**src/rtl/ram_fifo_ctrl.sv**
```systemverilog
// FIFO controller sequencing one dual-port RAM: owns pointers, occupancy, flags and sticky errors.
// Latency: push lands in RAM at the next edge; popped word appears on rd_data one cycle after pop.
// Backpressure: push is refused while full (sets overflow), pop is refused while empty (sets underflow).
module ram_fifo_ctrl #(
    parameter int MEM_WIDTH  = 16,
    parameter int MEM_DEPTH  = 1024,
    parameter int ADDER_SIZE = 10,
    parameter int AFULL_TH   = 1020,
    parameter int AEMPTY_TH  = 4
) (
    input  logic                  clk,
    input  logic                  rst_n,
    input  logic                  push,
    input  logic [MEM_WIDTH-1:0]  push_data,
    input  logic                  pop,
    input  logic                  err_clr,
    output logic [MEM_WIDTH-1:0]  ram_din,
    output logic [ADDER_SIZE-1:0] ram_addr_wr,
    output logic [ADDER_SIZE-1:0] ram_addr_rd,
    output logic                  ram_wr_en,
    output logic                  ram_rd_en,
    output logic                  ram_blk_select,
    input  logic [MEM_WIDTH-1:0]  ram_dout,
    output logic [MEM_WIDTH-1:0]  rd_data,
    output logic                  rd_valid,
    output logic [ADDER_SIZE:0]   count,
    output logic                  full,
    output logic                  empty,
    output logic                  almost_full,
    output logic                  almost_empty,
    output logic                  overflow,
    output logic                  underflow
);

    localparam logic [ADDER_SIZE:0]   DEPTH_C  = (ADDER_SIZE+1)'(MEM_DEPTH);
    localparam logic [ADDER_SIZE:0]   AFULL_C  = (ADDER_SIZE+1)'(AFULL_TH);
    localparam logic [ADDER_SIZE:0]   AEMPTY_C = (ADDER_SIZE+1)'(AEMPTY_TH);
    localparam logic [ADDER_SIZE:0]   CNT_ONE  = (ADDER_SIZE+1)'(1);
    localparam logic [ADDER_SIZE-1:0] PTR_ONE  = ADDER_SIZE'(1);

    logic [ADDER_SIZE-1:0] wr_ptr;
    logic [ADDER_SIZE-1:0] rd_ptr;
    logic                  push_ok;
    logic                  pop_ok;

    // Status flags decode straight from the registered occupancy so they never glitch on requests.
    assign full         = (count == DEPTH_C);
    assign empty        = (count == '0);
    assign almost_full  = (count >= AFULL_C);
    assign almost_empty = (count <= AEMPTY_C);

    // Requests are qualified against start-of-cycle flags; refused ones never touch the RAM.
    assign push_ok = push & ~full;
    assign pop_ok  = pop & ~empty;

    // RAM is driven combinationally in the request cycle; it registers the read internally.
    assign ram_din        = push_data;
    assign ram_addr_wr    = wr_ptr;
    assign ram_addr_rd    = rd_ptr;
    assign ram_wr_en      = push_ok;
    assign ram_rd_en      = pop_ok;
    assign ram_blk_select = push_ok | pop_ok;
    assign rd_data        = ram_dout;

    // Pointers advance on accepted requests and wrap naturally at the power-of-two depth.
    always_ff @(posedge clk or negedge rst_n) begin
        if (!rst_n) begin
            wr_ptr <= '0;
            rd_ptr <= '0;
        end else begin
            if (push_ok) wr_ptr <= wr_ptr + PTR_ONE;
            if (pop_ok)  rd_ptr <= rd_ptr + PTR_ONE;
        end
    end

    // Occupancy: a simultaneous accepted push and pop leaves it unchanged.
    always_ff @(posedge clk or negedge rst_n) begin
        if (!rst_n) begin
            count <= '0;
        end else begin
            case ({push_ok, pop_ok})
                2'b10:   count <= count + CNT_ONE;
                2'b01:   count <= count - CNT_ONE;
                default: count <= count;
            endcase
        end
    end

    // rd_valid tracks the RAM's one-cycle registered read.
    always_ff @(posedge clk or negedge rst_n) begin
        if (!rst_n) begin
            rd_valid <= 1'b0;
        end else begin
            rd_valid <= pop_ok;
        end
    end

    // Sticky errors: a new error in the same cycle as err_clr keeps the flag set.
    always_ff @(posedge clk or negedge rst_n) begin
        if (!rst_n) begin
            overflow  <= 1'b0;
            underflow <= 1'b0;
        end else begin
            if (push && full)  overflow  <= 1'b1;
            else if (err_clr)  overflow  <= 1'b0;
            if (pop && empty)  underflow <= 1'b1;
            else if (err_clr)  underflow <= 1'b0;
        end
    end

endmodule
```
**config.mk**
```make
export PLATFORM = asap7
export DESIGN_NAME = ram_fifo_ctrl
export DESIGN_NICKNAME = d
export VERILOG_FILES = /design/src/rtl/ram_fifo_ctrl.sv
export SDC_FILE = /design/constraint.sdc
export NUM_CORES = 1
export LEC_CHECK = 0
export BUFFER_PORTS_ARGS = -buffer_cell BUFx2_ASAP7_75t_R
export CAP_MARGIN = 10
export CORE_UTILIZATION = 40
export CORNER = BC
export CTS_CLUSTER_DIAMETER = 40
export DETAILED_ROUTE_END_ITERATION = 8
export GPL_TIMING_DRIVEN = 0
export PLACE_DENSITY_LB_ADDON = 0.3
export SKIP_CTS_REPAIR_TIMING = 1
export SLEW_MARGIN = 20
export SYNTH_ARGS = -nofsm -noshare
export SYNTH_HDL_FRONTEND = slang
export SYNTH_SLANG_ARGS = --single-unit
```
**constraint.sdc**
```tcl
# times in ps, capacitances in fF
create_clock -name clk -period 350 [get_ports clk]
set_clock_uncertainty 10 [all_clocks]
set_input_delay 0 -clock clk [delete_from_list [all_inputs] [get_ports clk]]
set_output_delay 0 -clock clk [all_outputs]
set_load 1 [all_outputs]
```
==> impl_metrics.tcl, run 1 <==
set metrics [dict create \
    dr_total_vias 2481 \
    critical_path_class "reg -> reg" \
    syn_area_um2 31.9 \
    root_buffer "BUFx2" \
    report.power.total_mw 0.827 \
    port_buffers 77 \
    crit_arrival_ps 353 \
    grt_overflow 0 \
    yosysWarnings 1 \
    netlist_instances 239 \
    clk_latency_ps 37 \
    grt_pass1_wl_um 1080 \
    status "complete, no violations" \
    grt_pass1_vias 2406 \
    syn2layout_area_growth_pct 33.9 \
    worst_r2r_path_depth 13 \
    wl_per_cell_um 1.54 \
    ys_ff_latch 34 \
    start_util_pct 41.6 \
    worst_slack_ps 12.0 \
    core_um2 76.5 \
    cts.clk_slew.worst_paths_ps 23 \
    avgSynthCellArea_um2 0.133 \
    mostFrequentLayoutCells "131 x BUFx2, 44 x INVx1, 34 x DFFASRHQNx1, 34 x TIEHIx1, 24 x XNOR2x2" \
    diodes 0 \
    fmax_ghz 2.96 \
    timing_hold_violations_final 0 \
    cts_sinks 34 \
    ys_top_cells_by_area "DFFASRHQNx1 40%, XNOR2x2 12%, BUFx2 8.2%" \
    grt.total_usage_pct 6.84 \
    max-slew-margin-rel_pct 65.4 \
    io_pins 110 \
    final_area_um2 42.6 \
    row_count 32 \
    min_period_ps 338 \
    clk_path_buf_depth 2 \
    finalSetupTns_ps 0 \
    drive_above_1_share_pct 52.7 \
    fin_cells 434 \
    yosys.area.top_type "DFFASRHQNx1" \
    grt_max_degree 35 \
    die_x_um 10.9 \
    viasPerCell 5.72 \
    yosysSeqAreaShare_pct 40.5 \
    ant_nets 0 \
    power.density_nw_per_um2 19400 \
    tightest_slew_ps 111 \
    cts_htree_levels 2 \
    place_congestion 0.522 \
    placed_cell_area_um2 40.8 \
    fp.dieH_um 10.9 \
    nets 408 \
    drc_errors 0 \
    wirelength_um 667 \
    ir_drop_mv 3.76 \
    yosysTopAreaCellShare_pct 40.5 \
    drv_cap 0 \
    cp-end-kind "flop" \
    cts_inserted_buffers 5 \
    worstHoldPathType "in -> async" \
    drt_iter0_drc 54 \
    start_kind "flop" \
    setup_viol 0 \
    post-place-cells 413 \
    power_leakage_nw 22.7 \
    firstDrtPassIters 2 \
    final_common_cell "BUFx2" \
    post-route-period-util_pct 96.6 \
    dp_hpwl_um 539 \
    critPathMaxFanout 10 \
    cp.required_ps 365 \
    cts_tree "done" \
    place_ws_ps 14.4 \
    rsz0062_at_grt "false" \
    synth.distinct_cells 33 \
    slew_violations 0 \
    design.die.area_um2 119 \
]
per-layer routing:
layer | routed length [um] | part of all wire, % | vias up | global-route usage, %
M7 | 0 | 0 | - | 0
M6 | 0 | 0 | 0 | 0
M5 | 49 | 7.3 | 0 | 3.17
M4 | 73 | 11 | 69 | 3.52
M3 | 311 | 47 | 178 | 13.2
M2 | 232 | 35 | 1275 | 13.9
M1 | - | - | 959 | -
sequential cells by signal, indices dropped and copies added (netlist names):
register and count:
underflow 1, count 11, ram_addr_wr 10, ram_addr_rd 10, rd_valid 1, overflow 1
cell type report:
| cell class | count | area, um2 |
|---|---|---|
| Fill cell | 440 | 33.9 |
| Multi-Input combinational cell | 117 | 13.6 |
| Sequential cell | 34 | 12.9 |
| Timing Repair Buffer | 91 | 6.65 |
| Buffer | 42 | 3.30 |
| Inverter | 45 | 1.98 |
| Tap cell | 64 | 1.87 |
| Tie cell | 34 | 1.49 |
| Clock buffer | 7 | 0.831 |
worst paths after layout:
check / start / end / slack, ps
worst max-delay path: count[5]$_DFFE_PN0P_ / count[8]$_DFFE_PN0P_ / 12
min in group clk: err_clr / underflow$_DFFE_PN0P_ / 6
worst min register to register: ram_addr_wr[9]$_DFFE_PN0P_ / ram_addr_wr[9]$_DFFE_PN0P_ / 32
worst max register to register: count[5]$_DFFE_PN0P_ / count[8]$_DFFE_PN0P_ / 12
max in group asynchronous: rst_n / count[7]$_DFFE_PN0P_ / 302
worst min-delay path: rst_n / ram_addr_wr[7]$_DFFE_PN0P_ / 3
through the flow:
| stage | hold WS [ps] | util (%) |
|---|---|---|
| 6_report | 2.56 | 55.7 |
| 5_1_grt | 3.39 | 55.7 |
| 4_1_cts | -34.9 | 54.4 |
| 3_5_place_dp | 7.57 | 53.3 |
| 3_3_place_gp | 7.55 | 53.3 |
| 2_1_floorplan | -26.9 | - |
worst max-delay path, stage by stage (launching register included):
cell and delay, ps:
DFFASRHQNx1 46, BUFx2 27, NAND3x1 14, OR4x1 26
AO21x1 15, BUFx2 22, INVx2 12, BUFx3 22
FAx1 27, INVx1 21, AO21x1 19, AND5x1 31
NOR2x1 10, XNOR2x2 21
cells in the mapped netlist:
library cell / n
INVx1: 44
BUFx2: 36
DFFASRHQNx1: 34
XNOR2x2: 24
AO21x1: 15
AND3x1: 7
AND4x2: 7
OR2x2: 7
AND2x2: 6
OR4x1: 6
NAND2x1: 5
OR3x1: 5
OR5x1: 5
AND4x1: 3
AO22x1: 3
BUFx3: 3
OA21x2: 3
OAI21x1: 3
AND5x1: 2
AOI22x1: 2
BUFx6f: 2
NAND3x1: 2
NOR2x1: 2
OR3x2: 2
OR4x2: 2
XNOR2x1: 2
AO31x2: 1
BUFx4f: 1
FAx1: 1
INVx2: 1
OA211x2: 1
OR3x4: 1
TIEHIx1: 1
cells by family after synthesis:
family | count (synthesis) | share of synthesized area (%)
other | 1 | 0.137
flip-flops | 34 | 40.5
XOR/XNOR | 26 | 13.2
buffers and inverters | 87 | 16.6
AND/OR/NAND/NOR | 62 | 19.6
adder cells (fa/ha/maj) | 1 | 0.641
AO/OA/AOI/OAI | 28 | 9.43
where the power goes:
part | internal [mW] | leakage (nW) | switching (mW)
Clock | 0.0577 | 0.674 | 0.0485
Sequential | 0.228 | 3.95 | 0.0556
Combinational | 0.241 | 18.0 | 0.196
Total | 0.527 | 22.7 | 0.301
Note: power is estimated with default switching activity, not from simulation.
==> inputs of run 2 (changes only) <==
--- a/config.mk
+++ b/config.mk
@@ -11,7 +11,8 @@
 export CORNER = BC
 export CTS_CLUSTER_DIAMETER = 40
 export DETAILED_ROUTE_END_ITERATION = 8
-export GPL_TIMING_DRIVEN = 0
+export GPL_TIMING_DRIVEN = 1
+export MAX_ROUTING_LAYER = M5
 export PLACE_DENSITY_LB_ADDON = 0.3
 export SKIP_CTS_REPAIR_TIMING = 1
 export SLEW_MARGIN = 20
==> impl_metrics.tcl, run 2 (synthesized netlist as in run 1, its figures left out) <==
set metrics [dict create \
    status "complete, no violations" \
    grt_overflow 0 \
    syn2layout_area_growth_pct 25.2 \
    row_count 32 \
    drc_errors 0 \
    nets 372 \
    swShare_pct 37.0 \
    drt_iter0_drc 59 \
    io_pins 110 \
    cts_sinks 34 \
    worstHoldPathType "in -> async" \
    pwr-share-seq_pct 37.6 \
    final_common_cell "BUFx2" \
    regToRegEndpoint "count[10]$_DFFE_PN0P_" \
    start_kind "flop" \
    clk_path_buf_depth 2 \
    clk_latency_ps 38 \
    crit_arrival_ps 334 \
    cpPeakStageDelay_ps 71 \
    cts_htree_levels 2 \
    power.density_nw_per_um2 20300 \
    crit_chain "AND4x2 > AO31x2 > AO21x1 > INVx2 > FAx1 > INVx1 > OA211x2 > OA21x2 > XNOR2x2" \
    start_util_pct 41.6 \
    grt.total_usage_pct 7.95 \
    ir_drop_mv 3.56 \
    fp.dieH_um 10.9 \
    root_buffer "BUFx2" \
    cts_inserted_buffers 5 \
    finalSetupTns_ps 0 \
    dp_hpwl_um 448 \
    worst_r2r_path_depth 9 \
    clkPwrFrac_pct 12.9 \
    r2r_setup_slack_ps 31 \
    rsz0062_at_grt "false" \
    drive_above_1_share_pct 47.8 \
    cp_top_family "compound AO/OA/AOI/OAI gates" \
    setup_viol 0 \
    die_x_um 10.9 \
    tightest_slew_ps 116 \
    dr_total_vias 2379 \
    ant_nets 0 \
    design.die.area_um2 119 \
    critical_path_class "reg -> reg" \
    r2r_start "count[4]$_DFFE_PN0P_" \
    post-route-period-util_pct 91.0 \
    cts.clk_slew.worst_paths_ps 24 \
    port_buffers 45 \
    fin_cells 399 \
    power_leakage_nw 20.9 \
    drv_cap 0 \
    p_int_mw 0.510 \
    largest_reg_flops 11 \
    combinationalPowerShare_pct 49.5 \
    mostFrequentLayoutCells "96 x BUFx2, 44 x INVx1, 34 x DFFASRHQNx1, 34 x TIEHIx1, 24 x XNOR2x2" \
    viasPerCell 5.96 \
    wirelength_um 669 \
    grt_max_degree 35 \
    crit_buf_inv 2 \
    min_period_ps 319 \
    timing_hold_violations_final 0 \
    fill_cells 466 \
    core_um2 76.5 \
    critPathMaxFanout 13 \
    grt_pass1_wl_um 951 \
    place_congestion 0.544 \
    p_sw_mw 0.299 \
    fmax_ghz 3.14 \
    diodes 0 \
    slew_violations 0 \
    max-slew-margin-rel_pct 63.9 \
    cp-end-kind "flop" \
    top_register "count" \
    crit_slowest_cell "DFFASRHQNx1" \
    wl_per_cell_um 1.68 \
    cp.required_ps 366 \
    post-place-cells 346 \
    firstDrtPassIters 3 \
    cts_tree "done" \
    grt_pass1_vias 2046 \
]
[run 2: changes by cell type in the layout (fill, tap and decap cells not counted), sizes merged]
cell and delta:
BUF -35
[run 2: through the flow]
| step | utilization, % | power [mW] | hold WS [ps] | instance area, um2 | setup slack (ps) |
|---|---|---|---|---|---|
| final | 52.1 | 0.809 | 0.141 | 39.9 | 31.4 |
| after global placement | 46.7 | 0.698 | -9.98 | 35.8 | 42.1 |
| after detailed placement | 46.7 | 0.699 | -9.98 | 35.8 | 36.6 |
| after floorplan | - | 0.609 | -26.9 | 33.3 | 36.5 |
| after global routing | 52.1 | 0.843 | 1.08 | 39.9 | 21.1 |
| after CTS | 47.8 | 0.803 | -35.2 | 36.6 | 34.2 |
[run 2: worst max-delay path by stage]
stage / depth (start not counted) / slack, ps / to / from
floorplan: 13 / 37 / count[8]$_DFFE_PN0P_ / count[0]$_DFFE_PN0P_
global placement: 10 / 42 / count[4]$_DFFE_PN0P_ / count[4]$_DFFE_PN0P_
detailed placement: 10 / 37 / count[8]$_DFFE_PN0P_ / count[4]$_DFFE_PN0P_
CTS: 9 / 34 / count[10]$_DFFE_PN0P_ / count[4]$_DFFE_PN0P_
global route: 9 / 21 / count[10]$_DFFE_PN0P_ / count[4]$_DFFE_PN0P_
finish: 9 / 31 / count[10]$_DFFE_PN0P_ / count[4]$_DFFE_PN0P_
[run 2: power by group through the flow]
stage / registers [mW] / logic [mW] / clock network [mW]
2_1_floorplan: 0.281 / 0.328 / 0
3_3_place_gp: 0.309 / 0.390 / 0
3_5_place_dp: 0.309 / 0.390 / 0
4_1_cts: 0.304 / 0.392 / 0.106
5_1_grt: 0.310 / 0.422 / 0.110
6_report: 0.304 / 0.401 / 0.104
[run 2: final cells by class]
cell class | count | area, um2 | area share (%)
Tie cell | 34 | 1.49 | 3.73
Tap cell | 64 | 1.87 | 4.68
Inverter | 45 | 1.98 | 4.97
Timing Repair Buffer | 97 | 7.17 | 18.0
Clock buffer | 8 | 0.846 | 2.12
Multi-Input combinational cell | 117 | 13.6 | 34.2
Sequential cell | 34 | 12.9 | 32.3
[run 2: layer usage]
layer  share of wire [%]  global-route usage, %  routed length [um]
M7                     0                      -                   0
M2                    36                   13.7                 240
M3                    46                   11.3                 309
M5                   7.0                   2.59                  47
M6                     0                      -                   0
M4                    11                   2.56                  71
[run 2: worst min-delay path, stage by stage]
cell and delay [ps]:
BUFx2 10, BUFx2 11, BUFx2 11, BUFx2 46
==> inputs of run 3 (changes only) <==
--- a/config.mk
+++ b/config.mk
@@ -6,10 +6,12 @@
 export NUM_CORES = 1
 export LEC_CHECK = 0
 export BUFFER_PORTS_ARGS = -buffer_cell BUFx2_ASAP7_75t_R
-export CAP_MARGIN = 10
+export CAP_MARGIN = 20
 export CORE_UTILIZATION = 40
 export CORNER = BC
+export CTS_BUF_LIST = BUFx16f_ASAP7_75t_R
 export CTS_CLUSTER_DIAMETER = 40
+export CTS_CLUSTER_SIZE = 10
 export DETAILED_ROUTE_END_ITERATION = 8
 export GPL_TIMING_DRIVEN = 1
 export MAX_ROUTING_LAYER = M5
==> impl_metrics.tcl, run 3 (synthesized netlist as in run 1, its figures left out) <==
set metrics [dict create \
    worst_r2r_path_depth 9 \
    place_ws_ps 36.6 \
    power_leakage_nw 21.9 \
    wl_per_cell_um 1.70 \
    ant_nets 0 \
    start_kind "flop" \
    cts.clk_slew.worst_paths_ps 8 \
    setup_viol 0 \
    grt_pass1_wl_um 959 \
    place_congestion 0.544 \
    cp-end-kind "flop" \
    grt_pass1_vias 2031 \
    cts_sinks 34 \
    drive_above_1_share_pct 47.3 \
    mostFrequentLayoutCells "89 x BUFx2, 45 x INVx1, 34 x DFFASRHQNx1, 34 x TIEHIx1, 24 x XNOR2x2" \
    drc_errors 0 \
    post-route-period-util_pct 91.3 \
    firstDrtPassIters 4 \
    fmax_ghz 3.13 \
    highest_layer "M5" \
    drv_cap 0 \
    drt-m2-wl_um 245 \
    critPathMaxFanout 13 \
    hold_slack_ps 0.880 \
    port_buffers 45 \
    core_um2 76.5 \
    power.density_nw_per_um2 22200 \
    cts_htree_levels 2 \
    design.die.area_um2 119 \
    syn2layout_area_growth_pct 27.9 \
    max-slew-margin-rel_pct 71.4 \
    dp_hpwl_um 448 \
    grt.total_usage_pct 8.05 \
    r2r_setup_slack_ps 30 \
    final_common_cell "BUFx2" \
    cts_inserted_buffers 5 \
    row_count 32 \
    die_x_um 10.9 \
    viasPerCell 5.97 \
    clk_latency_ps 31 \
    cp.required_ps 357 \
    wl_m3_um 316 \
    wl_m4_um 67 \
    tightest_slew_ps 91.6 \
    slew_violations 0 \
    grt_overflow 0 \
    timing_hold_violations_final 0 \
    fp.dieH_um 10.9 \
    dr_total_vias 2378 \
    diodes 0 \
    critical_path_class "reg -> reg" \
    root_buffer "BUFx16f" \
    hold_path_depth 1 \
    start_util_pct 41.6 \
    final_area_um2 40.7 \
    drt_iter0_drc 82 \
    top_register "count" \
    cts_tree "done" \
    wirelength_um 677 \
    grt_max_degree 35 \
    worstHoldPathType "in -> out" \
    status "complete, no violations" \
    placed_cell_area_um2 35.8 \
    regArea_um2 12.9 \
    clk_path_buf_depth 2 \
    largest_reg_flops 11 \
    nets 371 \
    fill_cells 450 \
    min_period_ps 320 \
    ir_drop_mv 5.64 \
    worst_slack_ps 30.3 \
    io_pins 110 \
    finalSetupTns_ps 0 \
    crit_arrival_ps 326 \
    multi_input_area_um2 13.6 \
    rsz0062_at_grt "false" \
]
[run 3: changes by cell type in the layout (fill, tap and decap cells not counted), sizes merged]
cell / delta
BUF: -4
INV: +3
[run 3: power by group]
part           switching, mW  internal [mW]
combinational          0.175          0.227
sequential            0.0759          0.231
clock                 0.0635          0.132
total                  0.314          0.590
[run 3: worst paths after layout]
path	startpoint	endpoint
worst max-delay path	count[4]$_DFFE_PN0P_	count[10]$_DFFE_PN0P_
worst min-delay path	ram_dout[2]	rd_data[2]
worst max register to register	count[4]$_DFFE_PN0P_	count[10]$_DFFE_PN0P_
worst min register to register	ram_addr_rd[9]$_DFFE_PN0P_	ram_addr_rd[9]$_DFFE_PN0P_
max in group asynchronous	rst_n	count[6]$_DFFE_PN0P_
min in group asynchronous	rst_n	count[3]$_DFFE_PN0P_
[run 3: per-stage QoR]
| stage | cells | total power [mW] | util, % |
|---|---|---|---|
| final | 398 | 0.904 | 53.2 |
| after global placement | 346 | 0.698 | 46.7 |
| after global routing | 398 | 0.938 | 53.2 |
| after detailed placement | 346 | 0.699 | 46.7 |
| after floorplan | 272 | 0.609 | - |
| after CTS | 354 | 0.897 | 49.0 |
[run 3: worst max-delay path, cell delays in order, from the launching register on]
cell and delay [ps]:
DFFASRHQNx1 67, AND4x2 40, AO31x2 19, AO21x1 16, INVx2 18, FAx1 42
INVx1 19, OA211x2 32, OA21x2 17, XNOR2x2 20
[run 3: area by class of cell]
cell class                      count  area share [%]
Multi-Input combinational cell    117            33.5
Sequential cell                    34            31.6
Timing Repair Buffer               96            17.4
Inverter                           45            4.87
Tap cell                           64            4.58
Clock buffer                        5            3.94
Tie cell                           34            3.65
Clock inverter                      3           0.394
[run 3: layer usage]
layer | vias to the layer above | global-route usage [%]
M1 | 886 | -
M2 | 1240 | 13.7
M3 | 182 | 11.6
M4 | 70 | 2.56
M5 | 0 | 2.59
M6 | 0 | -
M7 | - | -
